File: src/rtl/game_screen_ctrl.sv
// Screen sequencer for the VGA maze game: picks the active screen once per frame,
// tracks lives, times the scare interval and cycles the game-over text colour.
module game_screen_ctrl #(
  parameter int unsigned LIVES        = 3,
  parameter int unsigned SCARE_FRAMES = 120,
  parameter int unsigned COLOR_FRAMES = 30
) (
  input  logic       clk,
  input  logic       reset,
  input  logic       video_on,
  input  logic [9:0] pixel_x,
  input  logic [9:0] pixel_y,
  input  logic       start_btn,
  input  logic       collision,
  input  logic       goal,
  input  logic [2:0] rgb_title,
  input  logic [2:0] rgb_maze,
  input  logic [2:0] rgb_scare,
  input  logic [2:0] rgb_gameover,
  input  logic [2:0] rgb_win,
  output logic [2:0] rgb,
  output logic [2:0] state,
  output logic [1:0] lives,
  output logic [2:0] gameover_color
);

  localparam logic [2:0] StTitle    = 3'd0;
  localparam logic [2:0] StPlay     = 3'd1;
  localparam logic [2:0] StScare    = 3'd2;
  localparam logic [2:0] StGameover = 3'd3;
  localparam logic [2:0] StWin      = 3'd4;

  localparam logic [1:0] LivesInit = 2'(LIVES);
  localparam logic [7:0] ScareLast = 8'(SCARE_FRAMES - 1);
  localparam logic [7:0] ColorLast = 8'(COLOR_FRAMES - 1);
  localparam logic [2:0] ColorInit = 3'b001;

  logic [2:0] state_q, state_d;
  logic [1:0] lives_q, lives_d;
  logic [7:0] frame_cnt_q, frame_cnt_d;
  logic [7:0] color_cnt_q, color_cnt_d;
  logic [2:0] color_q, color_d;
  logic       pending_q, pending_d;
  logic       origin_q;
  logic       start_q;
  logic [2:0] rgb_q;
  logic [2:0] rgb_sel;

  logic at_origin;
  logic tick;
  logic start_rise;

  // Coordinates dwell several clocks per pixel, so only the first (0,0) clock is the tick.
  assign at_origin  = (pixel_x == 10'd0) && (pixel_y == 10'd0);
  assign tick       = at_origin && !origin_q;
  assign start_rise = start_btn && !start_q;

  always_comb begin
    state_d     = state_q;
    lives_d     = lives_q;
    frame_cnt_d = frame_cnt_q;
    color_cnt_d = color_cnt_q;
    color_d     = color_q;
    pending_d   = pending_q;
    if (tick) begin
      // Every tick consumes the pending start, whether or not the screen can use it.
      pending_d = 1'b0;
      case (state_q)
        StTitle: begin
          if (pending_q) begin
            state_d     = StPlay;
            lives_d     = LivesInit;
            frame_cnt_d = 8'd0;
          end
        end
        StPlay: begin
          if (collision) begin
            state_d     = StScare;
            lives_d     = (lives_q != 2'd0) ? lives_q - 2'd1 : 2'd0;
            frame_cnt_d = 8'd0;
          end else if (goal) begin
            state_d = StWin;
          end
        end
        StScare: begin
          if (frame_cnt_q == ScareLast) begin
            frame_cnt_d = 8'd0;
            if (lives_q == 2'd0) begin
              state_d     = StGameover;
              color_d     = ColorInit;
              color_cnt_d = 8'd0;
            end else begin
              state_d = StPlay;
            end
          end else begin
            frame_cnt_d = frame_cnt_q + 8'd1;
          end
        end
        StGameover: begin
          if (pending_q) begin
            state_d = StTitle;
          end else if (color_cnt_q == ColorLast) begin
            color_cnt_d = 8'd0;
            color_d     = (color_q == 3'b111) ? 3'b001 : color_q + 3'd1;
          end else begin
            color_cnt_d = color_cnt_q + 8'd1;
          end
        end
        StWin: begin
          if (pending_q) begin
            state_d = StTitle;
          end
        end
        default: state_d = StTitle;
      endcase
    end
    // A press landing on the tick clock is kept for the following tick.
    if (start_rise) begin
      pending_d = 1'b1;
    end
  end

  always_comb begin
    rgb_sel = 3'b000;
    case (state_q)
      StTitle:    rgb_sel = rgb_title;
      StPlay:     rgb_sel = rgb_maze;
      StScare:    rgb_sel = rgb_scare;
      StGameover: rgb_sel = rgb_gameover;
      StWin:      rgb_sel = rgb_win;
      default:    rgb_sel = 3'b000;
    endcase
  end

  always_ff @(posedge clk or negedge reset) begin
    if (!reset) begin
      state_q     <= StTitle;
      lives_q     <= LivesInit;
      frame_cnt_q <= 8'd0;
      color_cnt_q <= 8'd0;
      color_q     <= ColorInit;
      pending_q   <= 1'b0;
      origin_q    <= 1'b0;
      start_q     <= 1'b0;
      rgb_q       <= 3'b000;
    end else begin
      state_q     <= state_d;
      lives_q     <= lives_d;
      frame_cnt_q <= frame_cnt_d;
      color_cnt_q <= color_cnt_d;
      color_q     <= color_d;
      pending_q   <= pending_d;
      origin_q    <= at_origin;
      start_q     <= start_btn;
      rgb_q       <= video_on ? rgb_sel : 3'b000;
    end
  end

  assign rgb            = rgb_q;
  assign state          = state_q;
  assign lives          = lives_q;
  assign gameover_color = color_q;

endmodule

File: config.mk
export PLATFORM = ihp-sg13g2
export DESIGN_NAME = game_screen_ctrl
export DESIGN_NICKNAME = d
export VERILOG_FILES = /design/src/rtl/game_screen_ctrl.sv
export SDC_FILE = /design/constraint.sdc
export NUM_CORES = 1
export LEC_CHECK = 0
export BUFFER_PORTS_ARGS = -buffer_cell sg13g2_buf_4
export CORE_UTILIZATION = 55
export CTS_BUF_LIST = sg13g2_buf_4 sg13g2_buf_8
export DETAILED_ROUTE_END_ITERATION = 8
export HOLD_SLACK_MARGIN = 0.1
export PLACE_DENSITY = 0.86
export SKIP_CTS_REPAIR_TIMING = 1
export SYNTH_ARGS = -nofsm -noshare
export SYNTH_HDL_FRONTEND = slang
export SYNTH_SLANG_ARGS = --single-unit
File: constraint.sdc
create_clock -name clk -period 1.6 [get_ports clk]
set_clock_uncertainty 0.1 [all_clocks]
set_input_delay 0.08 -clock clk [delete_from_list [all_inputs] [get_ports clk]]
set_output_delay 0.08 -clock clk [all_outputs]
set_load 0.01 [all_outputs]
## Yosys cells after proc, flatten, opt, wreduce, memory -nomap -nowiden

Index checks and enable logic that the tools add are counted.

| cells by class | value |
|---|---|
| muxes and demuxes | 30 |
| reductions and logical operators | 20 |
| equal/unequal tests | 15 |
| $add $sub $neg | 4 |

Operators with widths:

| cell | count |
|---|---|
| $mux 8 | 7 |
| $mux 3 | 11 |
| $pmux 8 s3 | 1 |
| $logic_not 10->1 | 2 |
| $add 8x1->8 const B | 2 |
| $pmux 8 s2 | 1 |
| $pmux 3 s5 | 1 |
| $ne 2x2->1 const B | 6 |
| $pmux 3 s4 | 1 |
| $reduce_and 5->1 | 2 |
| $eq 8x5->1 const B | 1 |
| $eq 8x7->1 const B | 1 |
| $mux 2 | 4 |
| $reduce_and 4->1 | 2 |
| $reduce_bool 2->1 | 4 |
| $eq 3x2->1 const B | 2 |
| $eq 3x3->1 const B | 2 |
| $pmux 3 s2 | 1 |
| $reduce_and 6->1 | 1 |
| $pmux 2 s2 | 1 |
| $add 3x1->3 const B | 1 |
| $eq 3x1->1 const B | 1 |
| $logic_and 1x1->1 | 3 |
| $logic_not 3->1 | 1 |
| 8 further kinds | 10 |

| storage, ports and cells | value |
|---|---|
| word-level logic and storage cells | 78 |
| register bits | 30 |

## Depth between registers and ports, before layout

Gate-level depths: netlist of run 1.

| logic depth | value |
|---|---|
| depth after elaboration | 5 |
| gate-level depth with buffers | 9 |
| depth with buffers taken out | 6 |

## Worst setup path before layout of run 1

Ideal clock, no wire load.

| timing | value |
|---|---|
| kind | input -> register |
| start | in pixel_y[3] |
| end | reg color_cnt_q[2] |
| arrival | 1.057 ns |
| stages on the path | 8 |
| path slack | 0.324 ns |
| library setup time | 0.119 ns |
| path through | nor4_2 nand3_1 or3_1 buf_4 or4_1 buf_4 or4_1 nand3_1 |

| between the ends | value |
|---|---|
| word-level cells in the longest chain between the ends | 4 |

Ends and longest elaborated chain:

| element | RTL line | source |
|---|---|---|
| start: declaration | 12 | `input logic [9:0] pixel_y,` |
| $logic_not 10->1 | 54 | `assign at_origin = (pixel_x == 10'd0) && (pixel_y == 10'd0);` |
| $logic_and 1x1->1 | 54 |  |
| $logic_and 1x1->1 | 55 | `assign tick = at_origin && !origin_q;` |
| $reduce_and 5->1 (no line) | n/a |  |
| end signal: assignment | 150 | `color_cnt_q <= color_cnt_d;` |
| end: declaration | 41 | `logic [7:0] color_cnt_q, color_cnt_d;` |

Every way passes these cells.
A chain may end at the register's enable or synchronous reset.

## Worst setup path in the final report of run 1

| timing | value |
|---|---|
| start | reg frame_cnt_q[4] |
| end | reg color_q[2], in the netlist gameover_color[2] |

| between the ends | value |
|---|---|
| word-level cells in the longest chain between the ends | 3 |

Ends and longest elaborated chain:

| element | RTL line | source |
|---|---|---|
| start: declaration | 40 | `logic [7:0] frame_cnt_q, frame_cnt_d;` |
| start signal: assignment | 149 | `frame_cnt_q <= frame_cnt_d;` |
| $eq 8x7->1 | 86 | `if (frame_cnt_q == ScareLast) begin` |
| $ne 2x2->1 (no line) | n/a |  |
| $reduce_and 6->1 (no line) | n/a |  |
| end signal: assignment | 141 | `color_q <= ColorInit;` |
| end signal: assignment | 151 | `color_q <= color_d;` |
| end: declaration | 42 | `logic [2:0] color_q, color_d;` |

Every way passes these cells.

==> results.md, run 1 <==
- The synthesized cell area is ~0.0033 sq mm.
- The switching share of power is approximately 14%.
- The die is around 110 microns wide.
- Grouping stages by cell kind, the critical path spends the most delay in simple AND/OR/NAND/NOR gates.
- The cell with the most instances after synthesis is sg13g2_o21ai_1.
- The buffers plus inverters on the worst setup path is 1.
- The top cell type's share of synthesized area is 45.0%.
- The cell depth of the worst setup path is 7.
- The routed design uses 2750 microns of Metal3 wire.
- The termination of the worst setup path is gameover_color[2]$_DFFE_PN0P_.
- The synthesized design spends more area on one cell type than any other, namely sg13g2_dfrbpq_1.
- Entering global routing, the biggest net connects 9 pins.
- The internal power of the cells is about 1.3 mW.
- The max-fanout violation count came to 0.
- After detailed routing, the average wire length per cell comes to about 23 microns.
- Per report_power, the combinational group accounts for 5.9% of the total.
- In this run the register-to-register setup slack is ~0.17 ns.
- Global routing consumed, over all layers together, about 7.5% of the routing resources.
- In this run the power density over the cells is approximately 340 mW/mm^2.
- The die outline height is ~110 microns.
- The clock root buffer is sg13g2_buf_4.
- The length of routed wiring on Metal2 is 3800 microns.
- The max-slew violation count is 0.
- After the first detailed-routing iteration, the DRC count stood at 90.
- The type of origin of the critical path is a flip-flop.
- The worst-skew pair later-pin latency is 0.21 ns.
- For this floorplan the total number of well-tap instances is 0.
- The headroom to the max-slew limit is 90.0%.
- The residual antenna-violating net count after detailed routing is 0.
- The slowest stage of the critical path is the sg13g2_or4_1 cell.
- The final core utilization is about three quarters.
- The total overflow left after global routing is 0.
- The class of the most critical setup path is reg2reg.
- The critical path startpoint is frame_cnt_q[4]$_DFFE_PN0P_.
- The share of synthesized area occupied by flip-flops and latches is around 45%.
- Of the cells placed in the final design, the portion with a size suffix greater than 1 is roughly 24%.
- VDD sags by at most 2430 uV.
- Of the available clock period, the critical path in the final layout requires 89.4%.
- Setup total negative slack on the finished layout was measured at 0 ns.
- The clock-pin slew reported for the worst setup and hold paths after clock tree synthesis is roughly 0.04 ns.
- The most numerous cell type found on the critical path is sg13g2_o21ai_1.
- In this run the count of I/O pins placed on the die edge is 52.
- The initial antenna violation count is 0.
- The first-pass iteration count of the detailed router is 4.
- The average instance area after synthesis is approximately 16 sq um.
- The slew at the pin with the worst max-slew slack is about 0.25 ns.
- The die footprint is between 0.01 and 0.015 sq mm.
- Summed over all nets, the half-perimeter wirelength after detailed placement is approximately 5100 microns.
- For this run, the number of Yosys warnings is 1.
- The routed wire length on Metal4 is ~150 microns.
- The number of cells on the worst hold path is 5.
- The count of standard-cell rows is 20.
- Setup violations remaining at the end of the flow were counted as 0.
- The antenna cell count is 0.
- TritonCTS built the clock tree.
- The share of total power dissipated in the clock network is between 20% and 30%.
- The sequential fraction of design power is approximately two thirds.
- The H-tree was split into 3 levels.
- The length in cells of the worst reg-to-reg path is 7.
- In the routed design, unresolved DRC markers number 0.
- The count of endpoints failing hold in the final timing report is 0.
- The class of the tightest hold or removal check is in2reg.
- The instance count of the mapped netlist is between 200 and 250.
- The run finished with clean final reports.
- The signal on the critical path passes through nand2_1, nor3_1, a21oi_1, or4_1, buf_1, o21ai_1, o21ai_1.
- The count of port buffers added during placement is 51.
- The standard cell core area is 0.00577 sq mm.
- In this design, the stage delay of the slowest critical-path cell is between 0.2 and 0.3 ns.
- The via count of the first global-routing pass is around 1700.
- The area of the multi-input gates is roughly 0.0016 sq mm.
- The startpoint of the worst register-to-register path is frame_cnt_q[4]$_DFFE_PN0P_.
- In this run the power spent charging and discharging nets is 204 uW.
- The worst endpoint required time is ~1.6 ns.
- The number of clock buffers added by TritonCTS is 9.
- For this design, the sink count on the clock tree is 30.
- The number of flip-flops and latches in the synthesized netlist is 30.
- In the final design database the tool counted ~330 nets.
- The startpoint identified for the worst hold timing path is rgb_maze[0].
- The commonest cells after synthesis are sg13g2_o21ai_1, sg13g2_dfrbpq_1, sg13g2_nand2_1.
- Derived from the worst setup path, the maximum achievable clock frequency is 699 MHz.
- The final route contains about 1700 vias.
- The netlist uses 30 different library cells.
- The ratio of routed vias to standard cells is roughly 5.9.
- In this run the critical register-to-register path is captured at gameover_color[2]$_DFFE_PN0P_.
- The global-route wire length before repair is between 10000 and 15000 microns.
- The count of maximum capacitance violations is 0.
- The sequential cell area is ~0.0015 sq mm.
- The type of destination of the critical path is a flip-flop.
- The highest net fanout along the worst path is 6.
- The growth of design area from synthesis to finish is 32.3%.
- The most instantiated flip-flop cell in the synthesis netlist is sg13g2_dfrbpq_1.
- The endpoint arrival time on the critical path is around 1.4 ns.
- Counting the fill cells in the layout gives about 250.
- The routed design has between 6000 and 7000 microns of wire.
- The shortest period the worst path allows is 1.43 ns.
- The maximum buffer depth of the clock tree is 2.
- Setup repair after global routing left no endpoint under its margin.
- The starting density of the core is 56.6%.
- Routability-driven placement finished with a final weighted congestion of 0.552.
- By area the synthesized netlist is led by sg13g2_dfrbpq_1, sg13g2_o21ai_1, sg13g2_nand2_1.
- The leakage power total is around 120 nW.
- When the netlist entered floorplanning its net count stood at approximately 250.
[how the worst min path moves through the flow]
stage / slack, ns / end
2_1_floorplan: 0.01 / start_q$_DFF_PN0_
3_3_place_gp: 0.08 / start_q$_DFF_PN0_
3_5_place_dp: 0.08 / start_q$_DFF_PN0_
4_1_cts: -0.16 / start_q$_DFF_PN0_
5_1_grt: 0.12 / rgb[0]$_DFF_PN0_
6_report: 0.13 / rgb[0]$_DFF_PN0_
[cell type report]
type,count,share of cell area (%)
sequential,30,34.0
timing repair buffer,76,23.4
clock buffer,9,3.03
multi-input combinational,162,37.9
clock inverter,2,0.252
inverter,11,1.39
[flip-flops by register name (all words and copies together), names as in the netlist]
name / flops
frame_cnt_q: 8
gameover_color: 3
state: 3
pending_q: 1
lives: 2
rgb: 3
origin_q: 1
start_q: 1
color_cnt_q: 8
[cell usage in the layout, fill, tap and decap left out, types with 5 or more instances in the layout]
master and count:
sg13g2_buf_4 61, sg13g2_o21ai_1 40, sg13g2_dfrbpq_1 30, sg13g2_nand2_1 19, sg13g2_nor2_1 16, sg13g2_buf_1 15, sg13g2_inv_1 13, sg13g2_nand2b_1 11
sg13g2_a21oi_1 9, sg13g2_dlygate4sd3_1 9, sg13g2_and2_1 8, sg13g2_nand3_1 8, sg13g2_nor3_1 6, sg13g2_or2_1 6, sg13g2_nor2b_1 5, sg13g2_mux2_1 5
sg13g2_nor4_2 5
[cells by family (layout without fill, tap and decap cells)]
group	after synthesis	count (layout)	synth area share (%)
buf+inv	18	98	4.84
compound gates	55	55	15.7
flops	30	30	45.0
mux	6	6	3.95
simple gates	101	101	30.5
[per-stage QoR]
stage	cells	cell area (sq um)	hold slack (ns)	power (mW)	setup WS (ns)
floorplan	210	3260	0.0122	1.01	0.324
global placement	270	4030	0.0756	1.07	0.192
detailed placement	270	4030	0.0790	1.08	0.176
CTS	281	4170	-0.155	1.46	0.180
global route	290	4320	0.120	1.51	0.0351
finish	290	4320	0.135	1.47	0.169
[worst register-to-register path, delay by kind of cell, from the launching register on]
kind / cells / stage delay (ns)
DFF: 1 / 0.22
AOI/OAI and AO/OA: 3 / 0.33
and+or+nand+nor: 3 / 0.51
buffers and inverters: 1 / 0.14
[power groups by stage]
| stage | Clock (mW) | Sequential [mW] | Combinational [mW] |
|---|---|---|---|
| final | 0.388 | 0.991 | 0.0867 |
| after global routing | 0.429 | 0.990 | 0.0918 |
| after CTS | 0.398 | 0.991 | 0.0749 |
| after detailed placement | 0 | 1.00 | 0.0748 |
| after global placement | 0 | 1.00 | 0.0727 |
| after floorplan | 0 | 1.00 | 0.00695 |
[layer usage]
metal / global-route usage (%) / share of wire [%]
Metal5: 0 / 0.21
Metal3: 10.6 / 41
Metal4: 0 / 2.3
Metal2: 20.9 / 57
Note: power is estimated with default switching activity, not from simulation.
==> run 2: changes to the inputs <==
--- a/config.mk
+++ b/config.mk
@@ -6,6 +6,7 @@
 export NUM_CORES = 1
 export LEC_CHECK = 0
 export BUFFER_PORTS_ARGS = -buffer_cell sg13g2_buf_4
+export CAP_MARGIN = 20
 export CORE_UTILIZATION = 55
 export CTS_BUF_LIST = sg13g2_buf_4 sg13g2_buf_8
 export DETAILED_ROUTE_END_ITERATION = 8
==> constraint.sdc (replaced) <==
create_clock -name clk -period 1.6 [get_ports clk]
set_clock_uncertainty 0.1 [all_clocks]
set_input_delay 0.24 -clock clk [delete_from_list [all_inputs] [get_ports clk]]
set_output_delay 0.24 -clock clk [all_outputs]
set_load 0.01 [all_outputs]
==> run 2 against run 1 <==
Core utilization down 1.8 points. Die area is the same. Critical path depth fell by 1. Sequential share of layout area is 0.82 points higher. Wire length fell by 3.0%. Global-route usage rose by 0.21 points. Final cell count down 2.4%. Sequential cell count unchanged. Clock-buffer cell count unchanged. Critical path type unchanged. Critical endpoint is now color_cnt_q[5]$_DFFE_PN0P_. Largest power group unchanged. Highest routed layer is now Metal4.
==> results.md, run 2 (synthesis gave the netlist of run 1 again) <==
- The headroom to the max-slew limit is 90.1% (+0.12 points).
- The count of port buffers added during placement is 51 (unchanged).
- The max-fanout violation count is 0 (unchanged).
- The worst reg-to-reg setup slack is 0.16 ns (about the same).
- The HPWL after detailed placement is 5160 microns (+1.3%).
- The power per standard cell area was 343 mW/mm^2 (+1.1%).
- The worst endpoint required time is 1.58 ns (about the same).
- The count of endpoints failing hold in the final timing report is 0 (unchanged).
- The least setup slack across all paths after layout is 0.164 ns (-0.00523 ns).
- The run finished with clean final reports.
- The die footprint is 0.0126 sq mm (unchanged).
- The ratio of cells with drive above 1 in the final layout is 26.1% (+2.0 points).
- The count of maximum capacitance violations is 0 (unchanged).
- The wire length reported by the detailed router is 6520 microns (-3.0%).
- Setup repair after global routing left no endpoint under its margin.
- The ratio of routed vias to standard cells was 6.02 (+2.1%).
- The final worst-path cycle share was 89.7% (+0.33 points).
- The worst hold slack after final layout was 0.124 ns (-0.0111 ns).
- The endpoint of the worst-slack reg-to-reg timing path is color_cnt_q[5]$_DFFE_PN0P_.
- The residual antenna-violating net count after detailed routing came to 0 (unchanged).
- On the critical path, the stage with the largest delay is an instance of sg13g2_or4_1.
- The global-route wire length before repair was 10700 microns (+3.7%).
- The type of destination of the critical path is a flip-flop.
- The max-slew violation count is 0 (unchanged).
- The leakage power total is 126 nW (+2.4%).
- The cell area after placement is 0.00404 sq mm (+0.14%).
- The area growth from synthesis to layout is 29.2%.
- The standard cell core area is 0.00577 sq mm (unchanged).
- The starting DRC count in detailed routing is 61 (-32%).
- The final cell count without fillers came to 283 (-2.4%).
- The clock root buffer is sg13g2_buf_4.
- The shortest period the worst path allows is 1.44 ns (+0.00523 ns).
- The number of buffers created by CTS is 9 (unchanged).
- The number of nets in the finished design is 324 (-2.1%).
- The critical path startpoint is frame_cnt_q[0]$_DFFE_PN0P_.
- The maximum buffer depth of the clock tree is 2 (unchanged).
- The first-pass iteration count of the detailed router is 4 (unchanged).
- The slew at the pin with the worst max-slew slack is 0.248 ns (-0.00302 ns).
- The critical path goes through nand3_1, nor2_1, a21o_1, nand3_1, or4_1, o21ai_1.
- The initial antenna violation count is 0 (unchanged).
- The count of standard-cell rows is 20 (unchanged).
- The starting density of the core is 56.6% (unchanged).
- The highest net fanout along the worst path came to 7 (+1).
- The startpoint of the worst register-to-register path is frame_cnt_q[0]$_DFFE_PN0P_.
- The final core utilization is 73.1% (-1.8 points).
- The final estimated routing congestion in global placement is 0.549 (-0.51%).
- The worst setup path is launched from a flip-flop.
- The pre-CTS worst setup slack is 0.0220 ns (-0.154 ns).
- The setup violation total in the final timing report was 0 (unchanged).
- The highest clock rate is 696 MHz (-0.36%).
- The leftover overflow at the end of global routing came to 0 (unchanged).
- The min-delay analysis places its worst path in the category in2async.
- The H-tree depth reported by CTS is 3 (unchanged).
- The worst setup path is of the reg2reg kind.
- The tap cell count is 0 (unchanged).
- The worst-skew pair later-pin latency was 0.22 ns (about the same).
- The number of clock sinks seen by CTS is 30 (unchanged).
- The clock-pin slew reported for the worst setup and hold paths after clock tree synthesis is 0.03 ns (about the same).
- The worst-case vdd ir drop is 2220 uV (-8.7%).
- The setup TNS is 0 ns (unchanged).
- Leaving out fill and tap cells, the most frequent cells in the layout are sg13g2_buf_4, sg13g2_o21ai_1, sg13g2_dfrbpq_1.
- TritonCTS built the clock tree.
- The library cell used most frequently in the layout, excluding fill and tap cells, is sg13g2_buf_4.
- The length in cells of the worst reg-to-reg path was 6 (-1).
- The total via count in the routed design came to 1705 (-0.41%).
- The antenna cell count was 0 (unchanged).
- The peak per-stage delay on the critical path is 0.28 ns (about the same).
- The number of primary I/O pins is 52 (unchanged).
- The via count of the first global-routing pass is 1731 (+4.1%).
- The endpoint arrival time on the critical path is 1.41 ns (about the same).
- The die outline height is 112 microns (unchanged).
- The routed length per placed instance is 23.0 microns (-0.61%).
- The post-route DRC violation count is 0 (unchanged).
- The cell count after placement came to 270 (unchanged).
- The total track usage is 7.74% (+0.21 points).
- The post-route standard cell area excluding fillers was 0.00422 sq mm (-2.4%).
- The total design power came to 1.45 mW (-1.3%).
- Among the stages of the critical path, the cell type that occurs most often is sg13g2_nand3_1.
- The horizontal die dimension came to 112 microns (unchanged).
- In the final layout, the registers with the most flip-flops are color_cnt_q (8), frame_cnt_q (8).
- The largest net degree at the start of global routing is 9 (unchanged).
[run 2: changes by cell type in the layout (fill, tap and decap cells not counted), sizes merged]
cell	before	now
dlygate4sd3	9	2
[run 2: worst max-delay path, delay by kind of cell, from the launching register on]
family | cells | cell delay, ns
AND/OR/NAND/NOR | 4 | 0.62
AO/OA/AOI/OAI | 2 | 0.32
flip-flops | 1 | 0.25
[run 2: per-layer routing]
metal,vias to the layer above,wire length (microns),share of wire (%),global-route usage (%)
Metal1,909,-,-,-
Metal2,746,3490,53,19.8
Metal3,50,2810,43,12.1
Metal4,0,222,3.4,0
Metal5,-,0,0,0
[run 2: report_power, final]
part	switching (mW)	internal, mW
Combinational	0.0229	0.0551
Clock	0.169	0.209
Sequential	0.000154	0.991
[run 2: final cells by class]
type,instances,area [sq um]
multi-input combinational,162,1640
fill,261,1550
sequential,30,1470
timing repair buffer,69,902
clock buffer,9,131
inverter,11,59.9
clock inverter,2,10.9
[run 2: how the worst max path moves through the flow]
| stage | slack, ns | to | depth (start not counted) |
|---|---|---|---|
| after detailed placement | 0.02 | gameover_color[0]$_DFFE_PN1P_ | 8 |
| final | 0.16 | color_cnt_q[5]$_DFFE_PN0P_ | 6 |
| after global placement | 0.05 | gameover_color[0]$_DFFE_PN1P_ | 8 |
| after CTS | 0.12 | color_cnt_q[5]$_DFFE_PN0P_ | 6 |
| after global routing | 0.003 | gameover_color[0]$_DFFE_PN1P_ | 7 |
| after floorplan | 0.16 | color_cnt_q[2]$_DFFE_PN0P_ | 8 |
